[src/rtl/frame_pointer_ctrl.sv]
// frame_pointer_ctrl: frame-pointer controller for a windowed register file.
//
// Handles CALL/RTN requests from the decoder and drives the register file's
// window pointer. Each CALL pushes its offset onto an internal stack, so the
// matching RTN restores the exact previous frame pointer.
//
// Timing of an accepted request sampled in IDLE at cycle n:
//   n+1 MOVE   (FP_move, Ack)
//   n+2 SETTLE (the register file reloads its read window)
//   n+3 IDLE
// A rejected request goes to REJECT at n+1 (Ack, Fault set) and back to IDLE.
//
// Optional feature: define FRAME_HIGHWATER_EN to add the High_Water output,
// which holds the largest frame pointer reached since reset.
//
// Ports:
//   Clock, Reset         rising-edge clock, synchronous active-high reset
//   Call_Req, Rtn_Req    decoder requests, held until Ack
//   Call_Offset          CALL advance, legal range 1..7
//   Fault_Clr            clears the sticky Fault
//   New_FP               current frame pointer
//   FP_move              one-cycle pulse: reload the window from New_FP
//   FP_push_up           direction qualifier for FP_move (0 CALL, 1 RTN)
//   Ack                  one-cycle pulse: request accepted or rejected
//   Busy                 high whenever the controller is not idle
//   Fault                sticky error flag
//   Depth                current offset-stack occupancy
//   High_Water           (FRAME_HIGHWATER_EN only) highest FP reached
module frame_pointer_ctrl #(
    parameter int unsigned DEPTH = 16,  // 2..31
    parameter int unsigned FP_W  = 7,
    parameter int unsigned WIN   = 8
) (
    input  logic            Clock,
    input  logic            Reset,
    input  logic            Call_Req,
    input  logic            Rtn_Req,
    input  logic [2:0]      Call_Offset,
    input  logic            Fault_Clr,
    output logic [FP_W-1:0] New_FP,
    output logic            FP_move,
    output logic            FP_push_up,
    output logic            Ack,
    output logic            Busy,
    output logic            Fault,
`ifdef FRAME_HIGHWATER_EN
    output logic [FP_W-1:0] High_Water,
`endif
    output logic [4:0]      Depth
);

    localparam int unsigned AW = $clog2(DEPTH);
    localparam logic [FP_W:0] FpMax = (FP_W+1)'((2 ** FP_W) - WIN);

    typedef enum logic [1:0] {StIdle, StMove, StSettle, StReject} state_e;

    state_e          state_q, state_d;
    logic [FP_W-1:0] fp_q, fp_d;
    logic [4:0]      depth_q, depth_d;
    logic            push_up_q, push_up_d;
    logic            fault_q, fault_d;
    logic            push_en;
    logic [2:0]      stack_q [2 ** AW];

    logic [FP_W:0]   call_sum;
    logic [FP_W-1:0] offset_ext;
    logic [FP_W-1:0] top_ext;
    logic            call_ok;
    logic            rtn_ok;

    assign offset_ext = {{(FP_W-3){1'b0}}, Call_Offset};
    assign top_ext    = {{(FP_W-3){1'b0}}, stack_q[AW'(depth_q - 5'd1)]};
    // One extra bit so the overflow compare cannot wrap.
    assign call_sum   = {1'b0, fp_q} + {1'b0, offset_ext};

    assign call_ok = Call_Req && !Rtn_Req && (Call_Offset != 3'd0)
                     && (depth_q < 5'(DEPTH)) && (call_sum <= FpMax);
    assign rtn_ok  = Rtn_Req && !Call_Req && (depth_q != 5'd0);

    always_comb begin
        state_d   = state_q;
        fp_d      = fp_q;
        depth_d   = depth_q;
        push_up_d = push_up_q;
        fault_d   = fault_q;
        push_en   = 1'b0;

        if (Fault_Clr) begin
            fault_d = 1'b0;
        end

        unique case (state_q)
            StIdle: begin
                if (call_ok) begin
                    state_d   = StMove;
                    fp_d      = fp_q + offset_ext;
                    depth_d   = depth_q + 5'd1;
                    push_en   = 1'b1;
                    push_up_d = 1'b0;
                end else if (rtn_ok) begin
                    state_d   = StMove;
                    fp_d      = fp_q - top_ext;
                    depth_d   = depth_q - 5'd1;
                    push_up_d = 1'b1;
                end else if (Call_Req || Rtn_Req) begin
                    // Setting overrides a simultaneous Fault_Clr.
                    state_d = StReject;
                    fault_d = 1'b1;
                end
            end
            StMove:   state_d = StSettle;
            StSettle: state_d = StIdle;
            StReject: state_d = StIdle;
            default:  state_d = StIdle;
        endcase
    end

    always_ff @(posedge Clock) begin
        if (Reset) begin
            state_q   <= StIdle;
            fp_q      <= '0;
            depth_q   <= '0;
            push_up_q <= 1'b0;
            fault_q   <= 1'b0;
        end else begin
            state_q   <= state_d;
            fp_q      <= fp_d;
            depth_q   <= depth_d;
            push_up_q <= push_up_d;
            fault_q   <= fault_d;
        end
    end

    // Stack contents are don't-care after reset, so no reset here.
    always_ff @(posedge Clock) begin
        if (push_en) begin
            stack_q[AW'(depth_q)] <= Call_Offset;
        end
    end

`ifdef FRAME_HIGHWATER_EN
    logic [FP_W-1:0] hw_q;

    always_ff @(posedge Clock) begin
        if (Reset) begin
            hw_q <= '0;
        end else if ((state_q == StMove) && (fp_q > hw_q)) begin
            hw_q <= fp_q;
        end
    end

    assign High_Water = hw_q;
`endif

    assign New_FP     = fp_q;
    assign FP_move    = (state_q == StMove);
    assign FP_push_up = push_up_q;
    assign Ack        = (state_q == StMove) || (state_q == StReject);
    assign Busy       = (state_q != StIdle);
    assign Fault      = fault_q;
    assign Depth      = depth_q;

endmodule
[config.mk]
export PLATFORM = ihp-sg13g2
export DESIGN_NAME = frame_pointer_ctrl
export DESIGN_NICKNAME = d
export VERILOG_FILES = /design/src/rtl/frame_pointer_ctrl.sv
export SDC_FILE = /design/constraint.sdc
export NUM_CORES = 1
export LEC_CHECK = 0
export BUFFER_PORTS_ARGS = -buffer_cell sg13g2_buf_4
export CAP_MARGIN = 0
export CORE_ASPECT_RATIO = 1.5
export CORE_MARGIN = 20
export CORE_UTILIZATION = 40
export CTS_BUF_LIST = sg13g2_buf_4
export CTS_CLUSTER_DIAMETER = 40
export DETAILED_ROUTE_END_ITERATION = 7
export GPL_TIMING_DRIVEN = 0
export PLACE_DENSITY_LB_ADDON = 0.25
export SLEW_MARGIN = 20
export SYNTH_ARGS = -nofsm -noshare
export SYNTH_HDL_FRONTEND = slang
export SYNTH_SLANG_ARGS = --single-unit
[constraint.sdc]
create_clock -name Clock -period 4.25 [get_ports Clock]
set_clock_uncertainty 0.2 [all_clocks]
set_input_delay 0.6375 -clock Clock [delete_from_list [all_inputs] [get_ports Clock]]
set_output_delay 0.6375 -clock Clock [all_outputs]
set_load 0.02 [all_outputs]
==> results of run 1 <==
==> cells by family (layout without fill, tap and decap cells) <==
logic type                Yosys count  in the layout
AOI/OAI and AO/OA                  31             31
xor gates and xnor gates           17             17
and+or+nand+nor                   109            109
muxes                              79             79
other                               1             64
buffers and inverters              32             88
DFF                                64             64
==> stage by stage <==
step	total power, µW	util (%)	hold slack (ns)	worst slack (ns)	cell area (µm²)
floorplan	1324	-	0.09862	1.990	7147
global placement	1417	46.01	0.08184	1.571	7495
detailed placement	1433	46.68	0.09545	1.385	7604
CTS	1724	48.19	0.1067	1.594	7851
global route	1783	48.19	0.1318	1.430	7851
finish	1709	48.19	0.1033	1.606	7851
==> report_power, final <==
group	internal, µW	switching, µW
combinational	238	186
sequential	958	39.6
clock	145	142
total	1340	367
==> how the worst min path moves through the flow <==
stage / start / end / slack (ns) / cells after the start
after floorplan: stack_q[11][0] / stack_q[11][0] / 0.1 / 1
after global placement: FP_push_up / FP_push_up / 0.08 / 2
after CTS: FP_push_up / FP_push_up / 0.11 / 2
after global routing: stack_q[4][0] / stack_q[4][0] / 0.13 / 1
final: FP_push_up / FP_push_up / 0.10 / 2
after detailed placement: FP_push_up / FP_push_up / 0.1 / 2
==> critical path, stage by stage, from the launching register on <==
cell and delay [ns]:
dfrbpq_1 0.23, buf_16 0.11, buf_8 0.07, buf_1 0.25, buf_2 0.18, buf_1 0.18, nor2_1 0.09, a22oi_1 0.10
or2_1 0.09, nand4_1 0.10, a21oi_1 0.15, mux2_2 0.16, nand3_1 0.09, a21oi_2 0.16, mux2_1 0.21, mux2_1 0.13
==> flip-flops by register name, indices dropped and copies added, names as in the netlist <==
signal and flops:
Depth 5, Fault 1, state_q 2, FP_push_up 1, New_FP 7, stack_q 48
==> layout make-up <==
type,count,share of cell area [%]
timing repair buffer,39,5.824
clock buffer,17,3.143
buffer,23,3.744
inverter,9,0.6240
tie,64,5.916
multi-input combinational,236,40.81
sequential,64,39.94
==> cell usage in the layout (no fill, tap or decap), types with 6 or more instances in the layout <==
cell      count
buf_4        43
mux2_1       65
nand3_1       9
inv_1         9
xor2_1        6
nand2_1      20
nor2_1       32
o21ai_1       7
dfrbpq_1     64
a21oi_1      12
xnor2_1      11
nand2b_1      7
buf_1        26
mux4_1       12
nor2b_1      13
tiehi        64
==> per-layer routing <==
metal   vias to the layer above  routed length (µm)  track usage, %
Metal5                        -                   0               0
Metal4                        0                 713               0
Metal3                       77                4729           8.367
Metal2                     1268                7080           17.90
Metal1                     1411                   -               -
==> flow_summary.yaml, run 1 <==
run_status:
  status: "complete, but fails checks"
  violations: "max-fanout violations"
routing:
  routed_wirelength_um: 12520
  wl_per_cell_um: 27.71
  drt_iter0_markers: 133
  drc_errors: 0
  post_drt_via_cell_ratio: 6.097
  ant_nets: 0
  vias: 2756
  drt_pass1_iterations: 4
sta:
  fanout_violations: 1
  timing.setup.tns_ns: 0
  fmax_mhz: 378.2
  setup_viol: 0
  slew_headroom_pct: 77.46
  period_share_pct: 62.22
  hold_violations: 0
  rsz0062_at_grt: "no"
  drv_slew: 0
  fin_crit_ns: 2.644
  tightestPinTransition_ns: 0.5651
finish:
  nets: 462
  regArea_um2: 3135
  drive_above_1_share_pct: 13.72
  instances_no_fill: 452
  multi_input_area_um2: 3204
  nFillCells: 946
  diodes: 0
  synthToLayoutAreaGrowth_pct: 17.36
global_routing:
  gr-total-overflow: 0
  grt_max_degree: 17
  grt_pass1_wl_um: 19580
  antenna_found_initial: 0
  grt.total_usage_pct: 6.252
  grt_pass1_vias: 2783
logic_synthesis:
  synth_top_area_share_pct: 46.87
  synth_cells: 333
  synth_xor_area_share_pct: 3.689
  synth_cell_types: 35
  synthFlopType: "dfrbpq_1"
  ys_seq_elements: 64
  synth_comb_area_leader: "multiplexers"
  synth_area_leaders: "dfrbpq_1, mux2_1, mux4_1"
  muxShareOfSynthArea_pct: 25.06
  syn-mean-instance-area_um2: 20.09
  synth-simple-area-share_pct: 14.16
  yosys_warnings: 1
  syn-cell-area_um2: 6690
  ys_seq_area_share_pct: 46.87
  yosysMostFrequentCell: "mux2_1"
  netlist_top_cells_count: "mux2_1, dfrbpq_1, nor2_1"
  synth_compound_area_share_pct: 4.989
  yosysTopAreaCell: "dfrbpq_1"
die:
  rows: 41
  die_h_um: 198.4
  chipWidth_um: 145.6
  io_pins: 25
  core_area_um2: 16290
  taps: 0
  die-area_um2: 28880
  start_util_pct: 41.06
cts:
  cts_hold_buf: 0
  cts_setup_buffers: 0
  numCtsBuffers: 17
  htree_num_levels: 4
  path_clk_slew_ns: 0.04
  cts_tree: "done"
  cts-root-buf: "buf_4"
  clock_path_buffers: 2
  clkLatencyLatePin_ns: 0.29
  cts.sinks: 64
  post_cts_resized: 0
critical_path:
  criticalPathCategory: "reg2reg"
  cp-endpoint: "New_FP[6]"
  worst_ep_required_time_ns: 4.22
  crit_arrival_ns: 2.62
  reg2reg_slack_ns: 1.61
  crit_path_start_kind: "register"
  rr_worst_depth: 15
  r2r-end: "New_FP[6]"
  critPathMaxFanout: 8
  end_kind: "register"
  startpoint: "Depth[1]"
  r2r_start: "Depth[1]"
run:
  maxCapViolCount: 0
placement:
  portBuffers: 24
  dp.final_hpwl_um: 9956
  dp_cells: 435
  place_congestion: 0.4844
power_and_ir_drop:
  vdd_drop_max_mv: 1.542
  power_density_nw_per_um2: 217.7
  leakage_uw: 0.5677
worst_hold_path:
  min_path_type: "reg2reg"
Note: power is estimated with default switching activity, not from simulation.
==> inputs of run 2 (changes only) <==
==> constraint.sdc (replaced) <==
create_clock -name Clock -period 2.7 [get_ports Clock]
set_clock_uncertainty 0.2 [all_clocks]
set_input_delay 0.405 -clock Clock [delete_from_list [all_inputs] [get_ports Clock]]
set_output_delay 0.405 -clock Clock [all_outputs]
set_load 0.02 [all_outputs]
==> flow_summary.yaml, run 2 (synthesis gave the netlist of run 1 again) <==
sta:
  fmax_mhz: 394.7
  holdWs_ns: 0.1033
  tightestPinTransition_ns: 0.5628
  setup_viol: 0
  drv_slew: 0
  slew_headroom_pct: 77.55
  fin_crit_ns: 2.533
  hold_violations: 0
  rsz0062_at_grt: "no"
  fanout_violations: 1
  period_share_pct: 93.83
  timing.setup.tns_ns: 0
cts:
  cts_hold_buf: 0
  cts_setup_buffers: 0
  cts_tree: "done"
  numCtsBuffers: 17
  cts-root-buf: "buf_4"
  cts.sinks: 64
  path_clk_slew_ns: 0.04
  clock_path_buffers: 2
  htree_num_levels: 4
  clkLatencyLatePin_ns: 0.29
finish:
  nFillCells: 947
  diodes: 0
  top_register: "stack_q"
  final_common_cell: "mux2_1"
  largest_reg_flops: 48
  nets: 462
  drive_above_1_share_pct: 13.94
  final_cell_mix: "mux2_1, dfrbpq_1, tiehi, buf_4, nor2_1"
  synthToLayoutAreaGrowth_pct: 17.39
power_and_ir_drop:
  leakage_uw: 0.5674
  power_density_nw_per_um2: 342.6
  vdd_drop_max_mv: 2.427
critical_path:
  crit_arrival_ns: 2.50
  r2r_start: "Depth[0]"
  cp_cell_sequence: "buf_8 > buf_8 > buf_1 > inv_1 > mux2_1 > xor2_1 > mux4_1 > a21oi_1 > a21oi_2 > nand3_1 > a21oi_2 > mux2_1 > mux2_1"
  crit_path_start_kind: "register"
  crit_slowest_cell: "buf_1"
  crit_top_cell: "mux2_1"
  critPathMaxFanout: 8
  end_kind: "register"
  rr_worst_depth: 13
  criticalPathCategory: "reg2reg"
  worst_ep_required_time_ns: 2.67
  startpoint: "Depth[0]"
  cp_slowest_stage_delay_ns: 0.27
die:
  rows: 41
  io_pins: 25
  start_util_pct: 41.06
  die_h_um: 198.4
  chipWidth_um: 145.6
  taps: 0
  die-area_um2: 28880
  core_area_um2: 16290
routing:
  drt_iter0_markers: 133
  drt_pass1_iterations: 4
  drc_errors: 0
  post_drt_via_cell_ratio: 6.088
  ant_nets: 0
  wl_per_cell_um: 27.70
  routed_wirelength_um: 12520
  vias: 2752
global_routing:
  gr-total-overflow: 0
  grt_pass1_vias: 2783
  grt_max_degree: 17
  grt.total_usage_pct: 6.252
  antenna_found_initial: 0
  grt_pass1_wl_um: 19580
worst_hold_path:
  holdPathStages: 2
  min_path_type: "reg2reg"
  hold_path.startpoint: "FP_push_up"
placement:
  place_congestion: 0.4844
  dp.final_hpwl_um: 9956
  portBuffers: 24
run_status:
  violations: "max-fanout violations"
  status: "complete, but fails checks"
run:
  maxCapViolCount: 0
run 2: cell types whose count changed in the layout (fill, tap and decap cells not counted):
cell	change
buf_1	-1
buf_2	+1
run 2: critical path: cells and delay by family (launching register included):
family / cells / cell delay, ns
muxes: 4 / 0.74
buffers and inverters: 4 / 0.71
AOI/OAI and AO/OA: 3 / 0.33
DFF: 1 / 0.21
and+or+nand+nor: 1 / 0.12
xor gates and xnor gates: 1 / 0.11
run 2: metrics by stage:
step                worst slack, ns  instances  util (%)  area [µm²]  total power [µW]
finish                       0.1667        452     48.20        7853              2690
global placement             0.2538        420     46.01        7495              2230
detailed placement          0.05468        435     46.68        7604              2256
CTS                         0.04435        452     48.19        7851              2713
global route                0.01660        452     48.20        7853              2807
floorplan                    0.6116        396         -        7147              2083
run 2: area by class of cell:
type                            instances  area, µm²  area share, %
Sequential cell                        64       3135          39.93
Buffer                                 23      293.9          3.743
Inverter                                9      48.99         0.6238
Clock buffer                           17      246.8          3.142
Tie cell                               64      464.5          5.915
Timing Repair Buffer                   39      459.0          5.846
Multi-Input combinational cell        236       3204          40.80
run 2: per-layer routing:
metal	vias to the layer above	wire length [µm]	global-route usage [%]
Metal5	-	0	0
Metal4	0	764	0
Metal3	78	4723	8.367
Metal2	1264	7033	17.90
Metal1	1410	-	-
run 2: path summary, 6_finish.rpt:
check | endpoint | slack (ns)
setup / recovery | New_FP[6] | 0.17
hold / removal | FP_push_up | 0.10
setup reg to reg | New_FP[6] | 0.17
hold reg to reg | FP_push_up | 0.10
run 2: timing repair:
item,in CTS,in global routing
resized for setup,0,1
hold endpoints to repair,0,0
setup endpoints to repair,0,4
run 2: power breakdown:
| part | switching (µW) | internal [µW] | total, µW |
|---|---|---|---|
| registers | 62.3 | 1510 | 1570 |
| clock network | 223 | 228 | 452 |
| logic | 292 | 375 | 667 |
| total | 578 | 2110 | 2690 |
